[src/rtl/wisc_mem_pkg.sv]
`default_nettype none
// +------------------------------------------------------------------+
// | wisc_mem_pkg : shared types and sizes for the I/D memory arbiter |
// | Revision 1.0                                                     |
// +------------------------------------------------------------------+
package wisc_mem_pkg;

    localparam int ADDR_W            = 16;
    localparam int DATA_W            = 16;
    localparam int BLOCK_WORDS       = 8;
    localparam int BLOCK_OFFSET_BITS = 4;
    localparam int IDX_W             = 3;

    typedef enum logic [1:0] {
        IDLE       = 2'd0,
        FILL_ISSUE = 2'd1,
        FILL_WAIT  = 2'd2,
        WRITE      = 2'd3
    } state_t;

    function automatic logic [ADDR_W-1:0] block_base(input logic [ADDR_W-1:0] addr);
        return {addr[ADDR_W-1:BLOCK_OFFSET_BITS], {BLOCK_OFFSET_BITS{1'b0}}};
    endfunction

endpackage
`default_nettype wire

[src/rtl/mem_arbiter.sv]
`default_nettype none
// +------------------------------------------------------------------+
// | mem_arbiter : shares one word-wide memory port between I and D   |
// | cache fills and D-cache single-word writes. Revision 1.0         |
// +------------------------------------------------------------------+
module mem_arbiter #(
    parameter int BLOCK_WORDS = wisc_mem_pkg::BLOCK_WORDS
) (
    input  logic                            clk,
    input  logic                            rst_n,
    input  logic                            i_req,
    input  logic [wisc_mem_pkg::ADDR_W-1:0] i_addr,
    input  logic                            d_req,
    input  logic                            d_wr,
    input  logic [wisc_mem_pkg::ADDR_W-1:0] d_addr,
    input  logic [wisc_mem_pkg::DATA_W-1:0] d_wdata,
    output logic                            mem_en,
    output logic                            mem_wr,
    output logic [wisc_mem_pkg::ADDR_W-1:0] mem_addr,
    output logic [wisc_mem_pkg::DATA_W-1:0] mem_wdata,
    input  logic [wisc_mem_pkg::DATA_W-1:0] mem_rdata,
    input  logic                            mem_valid,
    output logic                            fill_we,
    output logic                            fill_sel,
    output logic [wisc_mem_pkg::IDX_W-1:0]  fill_idx,
    output logic [wisc_mem_pkg::DATA_W-1:0] fill_data,
    output logic                            i_done,
    output logic                            d_done
);
    import wisc_mem_pkg::*;

    localparam logic [IDX_W-1:0] LAST_IDX = IDX_W'(BLOCK_WORDS - 1);

    state_t              r_state;
    state_t              w_next_state;
    logic [IDX_W-1:0]    r_issue_cnt;
    logic [IDX_W-1:0]    r_ret_cnt;
    logic                r_grant_d;
    logic                r_last_d;
    logic [ADDR_W-1:0]   r_base;
    logic                r_i_done;
    logic                r_d_done;

    logic                w_grant;
    logic                w_pick_d;
    logic                w_fill_active;
    logic                w_fill_we;
    logic                w_issue_last;
    logic                w_ret_last;

    // The done cycle is still IDLE but the finishing requester holds req, so no grant then.
    assign w_grant       = (r_state == IDLE) & (i_req | d_req) & ~(r_i_done | r_d_done);
    assign w_pick_d      = d_req & (~i_req | ~r_last_d);
    assign w_fill_active = (r_state == FILL_ISSUE) | (r_state == FILL_WAIT);
    assign w_fill_we     = w_fill_active & mem_valid;
    assign w_issue_last  = (r_state == FILL_ISSUE) & (r_issue_cnt == LAST_IDX);
    assign w_ret_last    = w_fill_we & (r_ret_cnt == LAST_IDX);

    always_ff @(posedge clk or negedge rst_n) begin
        if (!rst_n) begin
            r_state <= IDLE;
        end else begin
            r_state <= w_next_state;
        end
    end

    always_comb begin
        w_next_state = r_state;
        case (r_state)
            IDLE: begin
                if (w_grant) begin
                    w_next_state = (w_pick_d && d_wr) ? WRITE : FILL_ISSUE;
                end
            end
            FILL_ISSUE: begin
                if (w_ret_last) begin
                    w_next_state = IDLE;
                end else if (w_issue_last) begin
                    w_next_state = FILL_WAIT;
                end
            end
            FILL_WAIT: begin
                if (w_ret_last) begin
                    w_next_state = IDLE;
                end
            end
            WRITE:   w_next_state = IDLE;
            default: w_next_state = IDLE;
        endcase
    end

    always_ff @(posedge clk or negedge rst_n) begin
        if (!rst_n) begin
            r_issue_cnt <= '0;
            r_ret_cnt   <= '0;
            r_grant_d   <= 1'b0;
            r_last_d    <= 1'b0;
            r_base      <= '0;
            r_i_done    <= 1'b0;
            r_d_done    <= 1'b0;
        end else begin
            r_i_done <= w_ret_last & ~r_grant_d;
            r_d_done <= (w_ret_last & r_grant_d) | (r_state == WRITE);
            if (w_grant) begin
                r_grant_d   <= w_pick_d;
                r_last_d    <= w_pick_d;
                r_base      <= block_base(w_pick_d ? d_addr : i_addr);
                r_issue_cnt <= '0;
                r_ret_cnt   <= '0;
            end
            if (r_state == FILL_ISSUE) begin
                r_issue_cnt <= r_issue_cnt + 3'd1;
            end
            if (w_fill_we) begin
                r_ret_cnt <= r_ret_cnt + 3'd1;
            end
        end
    end

    always_comb begin
        mem_en    = 1'b0;
        mem_wr    = 1'b0;
        mem_addr  = '0;
        mem_wdata = '0;
        case (r_state)
            FILL_ISSUE: begin
                mem_en   = 1'b1;
                mem_addr = r_base + ADDR_W'({r_issue_cnt, 1'b0});
            end
            WRITE: begin
                mem_en    = 1'b1;
                mem_wr    = 1'b1;
                mem_addr  = d_addr;
                mem_wdata = d_wdata;
            end
            default: begin
                mem_en = 1'b0;
            end
        endcase
        fill_we  = w_fill_we;
        fill_sel = w_fill_active & r_grant_d;
        fill_idx = w_fill_we ? r_ret_cnt : '0;
    end

    assign fill_data = mem_rdata;
    assign i_done    = r_i_done;
    assign d_done    = r_d_done;

endmodule
`default_nettype wire

[config.mk]
export PLATFORM = ihp-sg13g2
export DESIGN_NAME = mem_arbiter
export DESIGN_NICKNAME = d
export VERILOG_FILES = /design/src/rtl/wisc_mem_pkg.sv /design/src/rtl/mem_arbiter.sv
export SDC_FILE = /design/constraint.sdc
export NUM_CORES = 1
export LEC_CHECK = 0
export BUFFER_PORTS_ARGS = -buffer_cell sg13g2_buf_2
export CORE_UTILIZATION = 43
export CTS_CLUSTER_SIZE = 6
export DETAILED_ROUTE_END_ITERATION = 10
export PLACE_DENSITY = 0.85
export SETUP_SLACK_MARGIN = 0.15
export SLEW_MARGIN = 20
export SYNTH_ARGS = -nofsm -noshare
export SYNTH_HDL_FRONTEND = slang
export SYNTH_SLANG_ARGS = --single-unit
[constraint.sdc]
create_clock -name clk -period 1.3 [get_ports clk]
set_clock_uncertainty 0.1 [all_clocks]
set_input_delay 0.065 -clock clk [delete_from_list [all_inputs] [get_ports clk]]
set_output_delay 0.065 -clock clk [all_outputs]
set_load 0.005 [all_outputs]
# ---- After elaboration in Yosys (flattened, before gate mapping)
# Index checks and enable logic that the tools add are counted.
dict set report word_totals {
  ff_bits 23
  latchBits 0
  ram_bits 0
  romBits 0
  output_inout_bits 57
  wordCells 56
  n_memories 0
}
dict set report op_classes {
  n_addsub 3
  mul 0
  div_mod_pow 0
  order_cmp 0
  eq_ne 8
  n_shift 0
  n_mux 15
  n_bitwise 17
  reduce_logical 6
}
# operator count
set op_table {}
lappend op_table {{2-to-1 mux 16 bit} 2}
lappend op_table {{case mux 16 bit (2 select lines)} 1}
lappend op_table {{adder 16 x 4 -> 16 bit} 1}
lappend op_table {{2-to-1 mux 3 bit} 4}
lappend op_table {{2-to-1 mux 2 bit} 5}
lappend op_table {{bitwise AND 1 bit} 9}
lappend op_table {{case mux 2 bit (4 select lines)} 1}
lappend op_table {{adder 3 x 1 -> 3 bit (second input constant)} 2}
lappend op_table {{equality test 3 bit (second input constant)} 2}
lappend op_table {{OR 1 bit} 5}
lappend op_table {{equality test 2 bit (second input constant)} 2}
lappend op_table {{!= test 2 bit (second input constant)} 2}
lappend op_table {{nonzero test 2 bit} 2}
lappend op_table {{!= test 3 bit (second input constant)} 1}
lappend op_table {{NOT 1 bit} 3}
lappend op_table {{AND reduction 3 bit} 1}
lappend op_table {{equality test 2 x 1 -> 1 bit (second input constant)} 1}
lappend op_table {{logical NOT 2 bit} 1}
lappend op_table {{2-to-1 mux 1 bit} 2}
lappend op_table {{OR reduction 2 bit} 1}
lappend op_table {{logical AND 1 bit} 1}

# ---- Logic depth before layout (Yosys ltp)
# Gate-level depths: netlist of the first run.
dict set report depth {
  word_depth 7
  mapped_depth 5
}

# ---- Worst setup path before layout of the first run
# Ideal clock, no wire load.
dict set report synth_path {
  path_type {register to register}
  start {register r_state[0]}
  end {register r_base[10]}
  setup_time_ns 0.122
  arrival_time_ns 0.883
  slack_ns 0.195
  stages_incl_launch_ff 5
  path_buffers 1
  synth_period_minus_slack_ns 1.105
  path_cell_list {dfrbpq_1 > or3_1 > nor3_2 > buf_8 > mux2_1}
}
dict set report synth_between {
  elab_chain_len 3
}
# item line_no
set synth_rtl {}
lappend synth_rtl {{start, declared} mem_arbiter.sv:34} ;# state_t r_state;
lappend synth_rtl {{start signal, assigned} mem_arbiter.sv:63} ;# r_state <= w_next_state;
lappend synth_rtl {{logical NOT 2 bit} mem_arbiter.sv:52} ;# assign w_grant = (r_state == IDLE) & (i_req | d_req) & ~(r_i_done | r_d_done);
lappend synth_rtl {{bitwise AND 1 bit (2 in a row)} mem_arbiter.sv:52}
lappend synth_rtl {{end signal, assigned} mem_arbiter.sv:107} ;# r_base <= block_base(w_pick_d ? d_addr : i_addr);
lappend synth_rtl {{end, declared} mem_arbiter.sv:40} ;# logic [ADDR_W-1:0] r_base;
# No other way between the ends.
# A chain may end at the register's enable or synchronous reset.

# ---- Worst setup path in the final report of the first run
dict set report layout_path {
  start {register r_state[1]}
  end {output port fill_idx[0] (netlist bit)}
}
dict set report layout_between {
  elab_chain_len 4
}
# item line_no
set layout_rtl {}
lappend layout_rtl {{equality test 2 x 1 -> 1 bit / equality test 2 bit (equally long branches)} mem_arbiter.sv:54} ;# assign w_fill_active = (r_state == FILL_ISSUE) | (r_state == FILL_WAIT);
lappend layout_rtl {{OR 1 bit (*)} mem_arbiter.sv:54}
lappend layout_rtl {{bitwise AND 1 bit (*)} mem_arbiter.sv:55} ;# assign w_fill_we = w_fill_active & mem_valid;
lappend layout_rtl {{2-to-1 mux 3 bit (*)} mem_arbiter.sv:142} ;# fill_idx = w_fill_we ? r_ret_cnt : '0;
lappend layout_rtl {{end, declared} mem_arbiter.sv:25} ;# output logic [wisc_mem_pkg::IDX_W-1:0] fill_idx,
# Mark *: on every way between the ends. The rest lies on a longest branch, timed or not.

==> results, run 1 <==
- The final instance area is slightly below 0.004 mm^2.
- The highest ir drop seen on vdd is between 0.006 and 0.007 V.
- TritonCTS created 5 clock buffers.
- Adding up every negative setup slack in the final design gives 0 ps.
- By area, the combinational part of the netlist is dominated by multiplexers.
- The initial core utilization is between 40% and 50%.
- The wire-length estimate of the detail-placed layout is between 5 and 6 mm.
- The count of buffers added on input and output ports is 90.
- In this run the worst path has a maximum fanout of 5.
- The area share of xor/xnor cells in the synthesized design is less than 1%.
- The worst path uses roughly 85% of the clock period.
- In this run the cell area of the synthesized design comes to ~0.0028 mm^2.
- Of the synthesized area, sequential elements account for between 30% and 40%.
- The nature of the critical path startpoint is a register.
- The portion of synthesized area spent on multiplexers is between 20 and 30%.
- For this design the top-level I/O count stands at ~130.
- The clock tree from TritonCTS is built.
- After clock tree synthesis, the clock-pin slew on the worst setup and hold paths is ~40 ps.
- The number of warning messages in the yosys log is 1.
- In the post-synthesis netlist, the biggest area contributors are dfrbpq_1 (40%), mux2_1 (27%), and2_1 (13%), buf_1 (5.2%), o21ai_1 (2.3%).
- The leakage power is between 150 and 200 nW.
- The number of endpoints with negative hold slack in the final report was 0.
- The peak per-stage delay on the critical path is about 220 ps.
- The initial antenna violation count is 0.
- Wires add up to between 6 and 7 mm.
- The timing-limited maximum frequency is between 800 and 900 MHz.
- After detailed routing, the number of remaining DRC violations is 0.
- The signal on the critical path passes through xor2_1 -> and2_2 -> buf_8 -> and2_1 -> buf_2.
- Setup repair after global routing could not meet its margin everywhere.
- The final worst-path setup slack is ~190 ps.
- STA classifies the critical path endpoint as an output port.
- The slowest stage cell on the critical path is dfrbpq_2.
- Detailed routing inserted a total of between 1k and 1.5k vias.
- The gate count after technology mapping is 168.
- The die area is 0.0134 mm^2.
- The number of storage elements in the synthesis netlist is 23.
- The worst path required time is ~1100 ps.
- The flow ran to the end, and the final reports show no timing, DRC or antenna violations.
- The maximum clock insertion buffer count is 2.
- For the worst setup path, the data arrival time is around 950 ps.
- The fraction of layout instances using a drive strength above 1 is between 40 and 50%.
- The minimum setup slack after placement is about 150 ps.
- The later pin in the worst-skew pair is clocked with a latency of 190 ps.
- The worst hold path belongs to the class input pin to output port.
- The simple-gate share of the synthesized area is between 20% and 30%.
- The first routing iteration left 73 violations.
- Of the post-synthesis cell area, the dominant cell type holds 40.0%.
- The placed instance count is 250.
- The average wire per cell in the routed design is 25.1 um.
- At the pin with the least slew margin, the transition time is 227 ps.
- The worst setup path category is register to output port.
- The congestion estimate from routability-driven global placement came to just over 0.5.
- The kind of cell with the highest combined delay on the critical path is simple AND/OR/NAND/NOR gates.
- The die outline width is about 120 um.
- The average vias per placed instance is just over 5.
- The power per cell area is ~950 mW/mm^2.
- The layout overhead on the synthesized area is 36.8%.
- The final setup violation count is 0.
- The design received a total of 0 well taps at floorplan.
- The placed standard-cell area is between 0.003 and 0.004 mm^2.
- The clock period could shrink to 1110 ps.
- The max-fanout violation count is 0.
- The antenna diode count is 0.
- Cells fill 60.2% of the core in the end.
- The residual overflow from global routing is 0.
- The largest area contributor in the synthesized netlist is dfrbpq_1.
- CTS built an H-tree with a depth of 2.
- Measured against its own limit, the worst slew margin works out to 91.0%.
- The compound-gate portion of the synthesized area is between 4 and 5%.
- The total power is between 3 and 4 mW.
- The antenna violation net count after detailed routing is 0.
- The number of slew-limit violations in the final report is 0.
- The post-synthesis net count is about 240.
- Final hold analysis gives a worst-case slack of between 30 and 40 ps.
- The first global-routing pass estimated approximately 10 mm of wire.
- The number of buffers and inverters on the critical path is 2.
- Entering global routing, the biggest net connects 9 pins.
- The final standard cell count with taps included and fillers excluded is 266.
- The root buffer selected by CTS is buf_4.
- The die is 116 um tall.
- Across the run, the number of max-cap violations was 0.
- The floorplan row count is 21.
- The total routing usage reported by global routing is ~6.7%.
- The pre-antenna-repair detailed-routing pass consisted of 4 iterations.
- The post-layout net count is around 340.
- The via count of the first global-routing pass is ~1.4k.
- The number of different library cells used by synthesis comes to 22.
- The synthesized area per cell is between 15 and 20 um^2.
- The number of clock sinks is 23.
- The region available for standard cell placement spans roughly 0.0064 mm^2.
==> routing by layer <==
| layer | GRT usage, % | up-vias | routed length, um |
|---|---|---|---|
| Metal1 | - | 765 | - |
| Metal2 | 18.9 | 598 | 4220 |
| Metal3 | 9.09 | 12 | 2410 |
| Metal4 | 0.0351 | 0 | 39 |
| Metal5 | 0 | - | 0 |
==> layout by cell type, fill, tap and decap left out, types with 2 or more instances in the layout <==
master / instances
a21oi_1: 4
and2_1: 39
and2_2: 2
buf_1: 12
buf_2: 93
buf_4: 10
buf_8: 5
dfrbpq_1: 21
dfrbpq_2: 2
dlygate4sd3_1: 2
inv_1: 4
mux2_1: 42
nand2_1: 3
nand2b_1: 2
nand3_1: 4
nand4_1: 2
nor2_1: 2
o21ai_1: 7
or3_1: 2
==> cell usage after synthesis <==
master and n:
dfrbpq_1 23, buf_8 1, xor2_1 1, a21oi_1 4, o21ai_1 7, or3_1 2
nand2b_1 2, nor3_1 1, nor2b_1 2, and3_1 1, and2_1 41, a21o_1 1
inv_1 3, mux2_1 42, buf_2 4, nand3_1 4, nand2_1 3, buf_1 20
nor2_1 2, nor3_2 1, nand4_1 2, a21oi_2 1
==> final cells by class <==
class	instances	area (um^2)
Clock inverter	1	5.44
Clock buffer	5	72.6
Sequential cell	23	1130
Multi-Input combinational cell	117	1480
Fill cell	346	2550
Timing Repair Buffer	117	1150
Inverter	3	16.3
==> what timing repair did <==
action	CTS	global route
endpoints found under the setup margin	36	44
resized for setup	12	15
hold buffers	2	0
setup buffers	3	5
pin swaps	1	4
cloned	0	0
hold endpoints to repair	4	0
==> path summary, 6_finish.rpt <==
path,cells after the start,slack [ps],to,from
max,5,190,fill_idx[0],r_state[1]
min,0,30,fill_data[1],mem_rdata[1]
max reg2reg,5,210,r_ret_cnt[2],r_state[1]
min reg2reg,1,210,r_ret_cnt[1],r_ret_cnt[1]
max in group asynchronous,3,440,r_base[13],rst_n
min in group asynchronous,2,360,d_done,rst_n
==> power by group <==
group | internal, mW | switching (mW)
clock network | 0.144 | 0.145
logic | 1.14 | 0.666
registers | 1.41 | 0.152
==> registers in the layout, summed over array words and instances (netlist names) <==
signal / flops
r_ret_cnt: 3
r_base: 12
d_done: 1
r_last_d: 1
r_state: 2
i_done: 1
r_issue_cnt: 3
==> cells by family after synthesis <==
family          after synthesis
compound gates               13
xor+xnor                      1
buf+inv                      28
flops                        23
mux                          42
simple gates                 61
Note: power is estimated with default switching activity, not from simulation.
==> run 2, diff against run 1 <==
--- a/config.mk
+++ b/config.mk
@@ -5,11 +5,11 @@
 export SDC_FILE = /design/constraint.sdc
 export NUM_CORES = 1
 export LEC_CHECK = 0
-export BUFFER_PORTS_ARGS = -buffer_cell sg13g2_buf_2
-export CORE_UTILIZATION = 43
+export CORE_UTILIZATION = 60
 export CTS_CLUSTER_SIZE = 6
 export DETAILED_ROUTE_END_ITERATION = 10
-export PLACE_DENSITY = 0.85
+export DONT_BUFFER_PORTS = 1
+export PLACE_DENSITY = 0.81
 export SETUP_SLACK_MARGIN = 0.15
 export SLEW_MARGIN = 20
 export SYNTH_ARGS = -nofsm -noshare
==> run 2 against run 1 <==
  * Utilization rose by 15 points
  * Hold slack got worse by 15 ps
  * Fmax shrank 3.3%
  * Register-to-register slack worse by 60 ps
  * Wire length increased by 5.1%
  * Cell count decreased by 27%
  * Critical path type is now register to register
  * Highest routed layer unchanged
  * First-iteration DRC count decreased by 5.5%
==> results, run 2 (synthesized netlist as in run 1, its figures left out) <==
- Result of the run: finished, final reports clean (unchanged).
- The root buffer selected by CTS was buf_2 (was buf_4).
- The most common cell after layout, fill and taps aside is mux2_1 (was buf_2).
- The height of the die is 104 um (was 116 um).
- The die outline width is 104 um (was 116 um).
- The number of clock sinks is 23 (unchanged).
- The via count of the first global-routing pass is 1297 (was 1419).
- The clock tree from TritonCTS was built (unchanged).
- The critical path arrival is 1130 ps (was 950 ps).
- The first-pass GRT wire length was 9.89 mm (was 9.98 mm).
- The relative slew slack is 90.9% (was 91.0%).
- The largest net degree at the start of global routing is 24 (was 9).
- The initial core utilization is 64.3% (was 44.0%).
- The DRC violations left was 0 (unchanged).
- The maximum clock insertion buffer count is 2 (unchanged).
- The nature of the critical path startpoint was a register (unchanged).
- The accumulated negative setup slack is 0 ps (unchanged).
- The number of inserted filler cells in the final layout is 178 (was 346).
- RSZ-0062 raised after global routing: yes (unchanged).
- The number of cell instances on the worst register-to-register path was 4 (was 5).
- The antenna diode count is 0 (unchanged).
- The path type of the worst min-delay path is input pin to register (was input pin to output port).
- The length of routed Metal4 wiring is 257 um (was 39 um).
- The highest ir drop seen on vdd came to 0.00662 V (was 0.00693 V).
- The leakage power is 96.3 nW (was 189 nW).
- The worst path required time came to 1280 ps (was 1130 ps).
- The final critical-path required period is 1150 ps (was 1110 ps).
- The largest fanout on the critical path came to 7 (was 5).
- The type of element capturing the critical path is a register (was output port).
- The number of input and output port buffers inserted is 0 (was 90).
- The wire length on Metal3 was 2.84 mm (was 2.41 mm).
- The layout overhead on the synthesized area is 16.4% (was 36.8%).
- The maximum level of the CTS H-tree is 2 (unchanged).
- The average wire per cell in the routed design is 36.1 um (was 25.1 um).
- The wire length the detailed router placed on Metal2 is 3.91 mm (was 4.22 mm).
- The total power is 3.29 mW (was 3.66 mW).
- The violation count after the first detailed-routing iteration came to 69 (was 73).
- The max-capacitance violation count was 0 (unchanged).
- The average vias per placed instance was 6.73 (was 5.17).
- The number of top-level design ports is 127 (unchanged).
- The initial antenna violation count is 0 (unchanged).
- Most frequent cells in the layout: mux2_1 (42), and2_1 (40), dlygate4sd3_1 (23), dfrbpq_1 (21), buf_2 (11) (was buf_2 (93), mux2_1 (42), and2_1 (39), dfrbpq_1 (21), buf_1 (12)).
- The slowest stage cell on the critical path is dfrbpq_1 (was dfrbpq_2).
- The slew at the pin with the worst max-slew slack is 227 ps (about the same).
- The peak per-stage delay on the critical path is 220 ps (about the same).
- The residual overflow from global routing is 0 (unchanged).
- The worst path buffer plus inverter count is 1 (was 2).
- The total routing usage reported by global routing is 8.62% (was 6.68%).
- The die area came to 0.0107 mm^2 (was 0.0134 mm^2).
- The register containing the most flip-flops in the final layout is r_base (unchanged).
- The fraction of layout instances using a drive strength above 1 is 11.9% (was 43.2%).
- The number of slew-limit violations in the final report was 0 (unchanged).
- The number of endpoints with negative hold slack in the final report is 0 (unchanged).
- The post-layout net count is 265 (was 337).
- The number of vias in the routed layout is 1306 (was 1375).
- The weighted congestion at the end of routability-driven global placement came to 0.667 (was 0.514).
- The clock latency on the worst-skew pair was 190 ps (about the same).
- The core region area is 0.00438 mm^2 (was 0.00640 mm^2).
- The floorplan row count is 17 (was 21).
- The worst setup path category is register to register (was register to output port).
- The power per cell area is 1000 mW/mm^2 (was 950 mW/mm^2).
- Crit-path cells: or3_1 -> nor3_2 -> buf_4 -> mux2_1 (was xor2_1 -> and2_2 -> buf_8 -> and2_1 -> buf_2).
- The hold path depth is 2 (was 0).
- Largest registers: r_base (12), r_issue_cnt (3), r_ret_cnt (3) (unchanged).
- The total CTS buffers is 5 (unchanged).
- The max-fanout violation count is 0 (unchanged).
- The total half-perimeter wirelength after legalization and detailed placement is 5.37 mm (was 5.55 mm).
- The total wirelength of the detailed-routed design is 7.01 mm (was 6.67 mm).
- The timing-limited maximum frequency came to 870 MHz (was 900 MHz).
- The clock-pin slew reported for the worst setup and hold paths after clock tree synthesis was 70 ps (was 40 ps).
- The antenna violation net count after detailed routing came to 0 (unchanged).
- The kind of cell with the highest combined delay on the critical path is simple AND/OR/NAND/NOR gates (unchanged).
- The tap cell instance count is 0 (unchanged).
- The total iterations of the first detailed-routing run is 4 (unchanged).
- The logic depth of the worst path, buffers included is 4 (was 5).
- The share of the cycle needed by the critical path after routing is 88.4% (was 85.5%).
- The final setup violation count is 0 (unchanged).
- The number of flip-flops in the largest register came to 12 (unchanged).
==> run 2: final timing paths <==
path / to / slack (ps) / startpoint
max: r_base[12] / 150 / i_done
min: r_base[15] / 10 / i_addr[15]
max reg2reg: r_base[12] / 150 / i_done
min reg2reg: r_ret_cnt[1] / 210 / r_ret_cnt[1]
max in group asynchronous: r_base[15] / 410 / rst_n
min in group asynchronous: r_issue_cnt[1] / 400 / rst_n
==> run 2: timing repair <==
action / 4_1_cts / 5_1_grt
pin swaps: 1 / 2
endpoints found under the setup margin: 25 / 32
hold buffers: 16 / 7
gates resized for setup: 9 / 13
setup buffers: 0 / 3
endpoints found under the hold margin: 31 / 4
==> run 2: metrics by stage <==
step	std cells	hold WS, ps	util [%]	worst slack (ps)	cell area [um^2]
detailed placement	158	30.0	62.2	126	2720
global route	194	5.51	74.9	98.7	3280
finish	194	14.9	74.9	151	3280
global placement	158	30.0	62.2	182	2720
CTS	180	2.43	69.8	145	3060
floorplan	168	62.0	-	195	2820
==> run 2: area by class of cell <==
cell class / instances / area [um^2] / area share [%]
multi-input combinational: 117 / 1480 / 45.0
clock inverter: 1 / 5.44 / 0.166
inverter: 3 / 16.3 / 0.498
clock buffer: 5 / 45.4 / 1.38
sequential: 23 / 1130 / 34.5
timing repair buffer: 45 / 608 / 18.5
==> run 2: where the power goes <==
part | internal, mW | switching, mW | total [mW]
clock | 0.0795 | 0.144 | 0.223
combinational | 0.862 | 0.623 | 1.48
sequential | 1.41 | 0.173 | 1.58
==> run 2: routing by layer <==
layer / part of all wire, % / vias up / global-route usage (%)
Metal1: - / 622 / -
Metal2: 56 / 629 / 23.3
Metal3: 40 / 55 / 11.8
Metal4: 3.7 / 0 / 1.09
Metal5: 0 / - / 0
==> run 3, diff against run 2 <==
--- a/config.mk
+++ b/config.mk
@@ -9,7 +9,7 @@
 export CTS_CLUSTER_SIZE = 6
 export DETAILED_ROUTE_END_ITERATION = 10
 export DONT_BUFFER_PORTS = 1
-export PLACE_DENSITY = 0.81
+export PLACE_DENSITY = 0.86
 export SETUP_SLACK_MARGIN = 0.15
 export SLEW_MARGIN = 20
 export SYNTH_ARGS = -nofsm -noshare
==> run 3 against run 2 <==
  * Wire length up 3.5%
  * Highest routed layer unchanged
  * Via count increased by 0.38%
  * Hold slack better by 15 ps
  * First-iteration DRC count up 29%
  * Die area unchanged
==> results, run 3 (synthesized netlist as in run 1, its figures left out) <==
- Result of the run: finished, final reports clean (unchanged).
- The placed standard-cell area is 0.00272 mm^2 (about the same).
- The maximum level of the CTS H-tree came to 2 (unchanged).
- The final worst-path setup slack was 199 ps (was 151 ps).
- The total routing usage reported by global routing was 9.34% (was 8.62%).
- The violation count after the first detailed-routing iteration is 89 (was 69).
- The path type of the worst min-delay path is input pin to output port (was input pin to register).
- The initial core utilization was 64.3% (unchanged).
- The average wire per cell in the routed design is 35.7 um (was 36.1 um).
- The total half-perimeter wirelength after legalization and detailed placement is 5.15 mm (was 5.37 mm).
- RSZ-0062 raised after global routing: yes (unchanged).
- The clock-pin slew reported for the worst setup and hold paths after clock tree synthesis is 60 ps (was 70 ps).
- The die outline width is 104 um (unchanged).
- The antenna diode count is 0 (unchanged).
- The final critical-path required period is 1100 ps (was 1150 ps).
- The total power is 3.37 mW (was 3.29 mW).
- The height of the die was 104 um (unchanged).
- The logic depth of the worst path, buffers included was 4 (unchanged).
- The wire length the detailed router placed on Metal2 is 3.86 mm (was 3.91 mm).
- The initial antenna violation count is 0 (unchanged).
- The kind of cell with the highest combined delay on the critical path is buffers and inverters (was simple AND/OR/NAND/NOR gates).
- The DRC violations left came to 0 (unchanged).
- The critical path arrival was 940 ps (was 1130 ps).
- The final standard cell count with taps included and fillers excluded is 203 (was 194).
- The worst hold-check slack is 30.0 ps (was 14.9 ps).
- The highest ir drop seen on vdd is 0.00889 V (was 0.00662 V).
- The post-layout net count is 274 (was 265).
- The power per cell area came to 989 mW/mm^2 (was 1000 mW/mm^2).
- The via count of the first global-routing pass was 1356 (was 1297).
- The final core area utilization came to 77.7% (was 74.9%).
- The portion of total power attributed to sequential cells is 47.1% (was 48.0%).
- Crit-path cells: buf_4 -> buf_8 -> mux2_1 -> and2_1 (was or3_1 -> nor3_2 -> buf_4 -> mux2_1).
- The core region area was 0.00438 mm^2 (unchanged).
- The max-capacitance violation count is 0 (unchanged).
- The floorplan row count came to 17 (unchanged).
- The cell-internal power was 2.40 mW (was 2.35 mW).
- Most frequent cells in the layout: mux2_1 (42), and2_1 (39), dlygate4sd3_1 (26), dfrbpq_1 (21), buf_1 (15) (was mux2_1 (42), and2_1 (40), dlygate4sd3_1 (23), dfrbpq_1 (21), buf_2 (11)).
- The number of endpoints with negative hold slack in the final report was 0 (unchanged).
- The worst path buffer plus inverter count is 2 (was 1).
- The relative slew slack is 90.8% (was 90.9%).
- The wire length on Metal3 is 3.14 mm (was 2.84 mm).
- Largest registers: r_base (12), r_issue_cnt (3), r_ret_cnt (3) (unchanged).
- The worst setup path category is register to output port (was register to register).
- The total iterations of the first detailed-routing run was 4 (unchanged).
- The maximum clock insertion buffer count is 2 (unchanged).
- The net switching power was 0.963 mW (was 0.940 mW).
- The number of inserted filler cells in the final layout was 167 (was 178).
- The root buffer selected by CTS is buf_2 (unchanged).
- The type of element capturing the critical path is an output port (was register).
- The switching part of the total power is 28.6% (about the same).
- The die area is 0.0107 mm^2 (unchanged).
- The largest fanout on the critical path is 7 (unchanged).
- The number of clock sinks is 23 (unchanged).
- The timing-limited maximum frequency was 908 MHz (was 870 MHz).
- The total CTS buffers is 5 (unchanged).
- The largest net degree at the start of global routing is 24 (unchanged).
- The minimum setup slack after placement was 142 ps (was 126 ps).
- The residual overflow from global routing is 0 (unchanged).
- The hold path depth was 0 (was 2).
- The leakage power is 93.6 nW (was 96.3 nW).
- The number of vias in the routed layout is 1311 (was 1306).
- The number of flip-flops in the largest register is 12 (unchanged).
- The number of cell instances on the worst register-to-register path was 5 (was 4).
- The tap cell instance count is 0 (unchanged).
- The nature of the critical path startpoint is a register (unchanged).
- The average vias per placed instance is 6.46 (was 6.73).
- The layout overhead on the synthesized area came to 20.7% (was 16.4%).
- The slowest stage cell on the critical path is dfrbpq_2 (was dfrbpq_1).
- The weighted congestion at the end of routability-driven global placement is 0.685 (was 0.667).
- The first-pass GRT wire length is 10.6 mm (was 9.89 mm).
- The antenna violation net count after detailed routing is 0 (unchanged).
- The final setup violation count is 0 (unchanged).
- The number of top-level design ports is 127 (unchanged).
- The worst path required time came to 1130 ps (was 1280 ps).
- The combinational group share of total power is 46.1% (was 45.2%).
- The share of the cycle needed by the critical path after routing is 84.7% (was 88.4%).
- The number of input and output port buffers inserted is 0 (unchanged).
- The fraction of layout instances using a drive strength above 1 was 12.3% (was 11.9%).
- The total wirelength of the detailed-routed design is 7.25 mm (was 7.01 mm).
- The slew at the pin with the worst max-slew slack is 231 ps (was 227 ps).
- The register containing the most flip-flops in the final layout is r_base (unchanged).
- The peak per-stage delay on the critical path is 220 ps (about the same).
- The number of slew-limit violations in the final report is 0 (unchanged).
- The clock tree from TritonCTS is built (unchanged).
- The placed instance count is 157 (was 158).
- The part of the total power dissipated in the clock network is 6.8% (about the same).
- The final instance area is 0.00340 mm^2 (was 0.00328 mm^2).
- The length of routed Metal4 wiring is 248 um (was 257 um).
- The clock latency on the worst-skew pair is 200 ps (was 190 ps).
- The most common cell after layout, fill and taps aside is mux2_1 (unchanged).
- The max-fanout violation count is 0 (unchanged).
- The accumulated negative setup slack is 0 ps (unchanged).
==> run 3: cell types whose count changed in the layout (fill, tap and decap cells not counted) <==
cell / delta
buf_2: -2
and2_2: +1
dlygate4sd3_1: +3
buf_8: +1
buf_4: +2
buf_1: +5
and2_1: -1
==> run 3: final timing paths <==
check                              from      endpoint  slack [ps]
setup / recovery             r_state[1]   mem_addr[5]         200
hold / removal             mem_rdata[3]  fill_data[3]          30
setup reg to reg             r_state[0]     r_base[8]         210
hold reg to reg            r_ret_cnt[1]  r_ret_cnt[1]         210
max in group asynchronous         rst_n    r_base[12]         410
min in group asynchronous         rst_n     r_base[9]         380
==> run 3: power by group through the flow <==
stage          clock (mW)  combinational, mW  sequential (mW)
2_1_floorplan           0               1.10             1.53
3_3_place_gp            0               1.24             1.57
3_5_place_dp            0               1.28             1.58
4_1_cts             0.229               1.39             1.57
5_1_grt             0.264               1.68             1.60
6_report            0.229               1.55             1.58
==> run 3: layer usage <==
metal	up-vias	track usage [%]	share of wire, %
Metal1	640	-	-
Metal2	623	25.6	53
Metal3	48	13.0	43
Metal4	0	0.455	3.4
Metal5	-	0	0
==> run 3: worst register-to-register path, stage by stage (launching register included) <==
cell	delay [ps]
dfrbpq_2	230
or3_1	180
nor3_2	100
buf_2	120
buf_8	90
mux2_1	160
==> run 3: cell type report <==
type                            instances  area, um^2  share of cell area (%)
Clock inverter                          1        5.44                   0.160
Inverter                                3        16.3                   0.480
Multi-Input combinational cell        117        1480                    43.4
Timing Repair Buffer                   54         728                    21.4
Sequential cell                        23        1130                    33.2
Clock buffer                            5        45.4                    1.33
==> run 3: what timing repair did <==
item / 4_1_cts / 5_1_grt
hold buffers: 26 / 0
hold endpoints to repair: 36 / 0
gates resized for setup: 14 / 11
pin swaps: 1 / 3
setup buffers: 2 / 8
endpoints found under the setup margin: 33 / 41
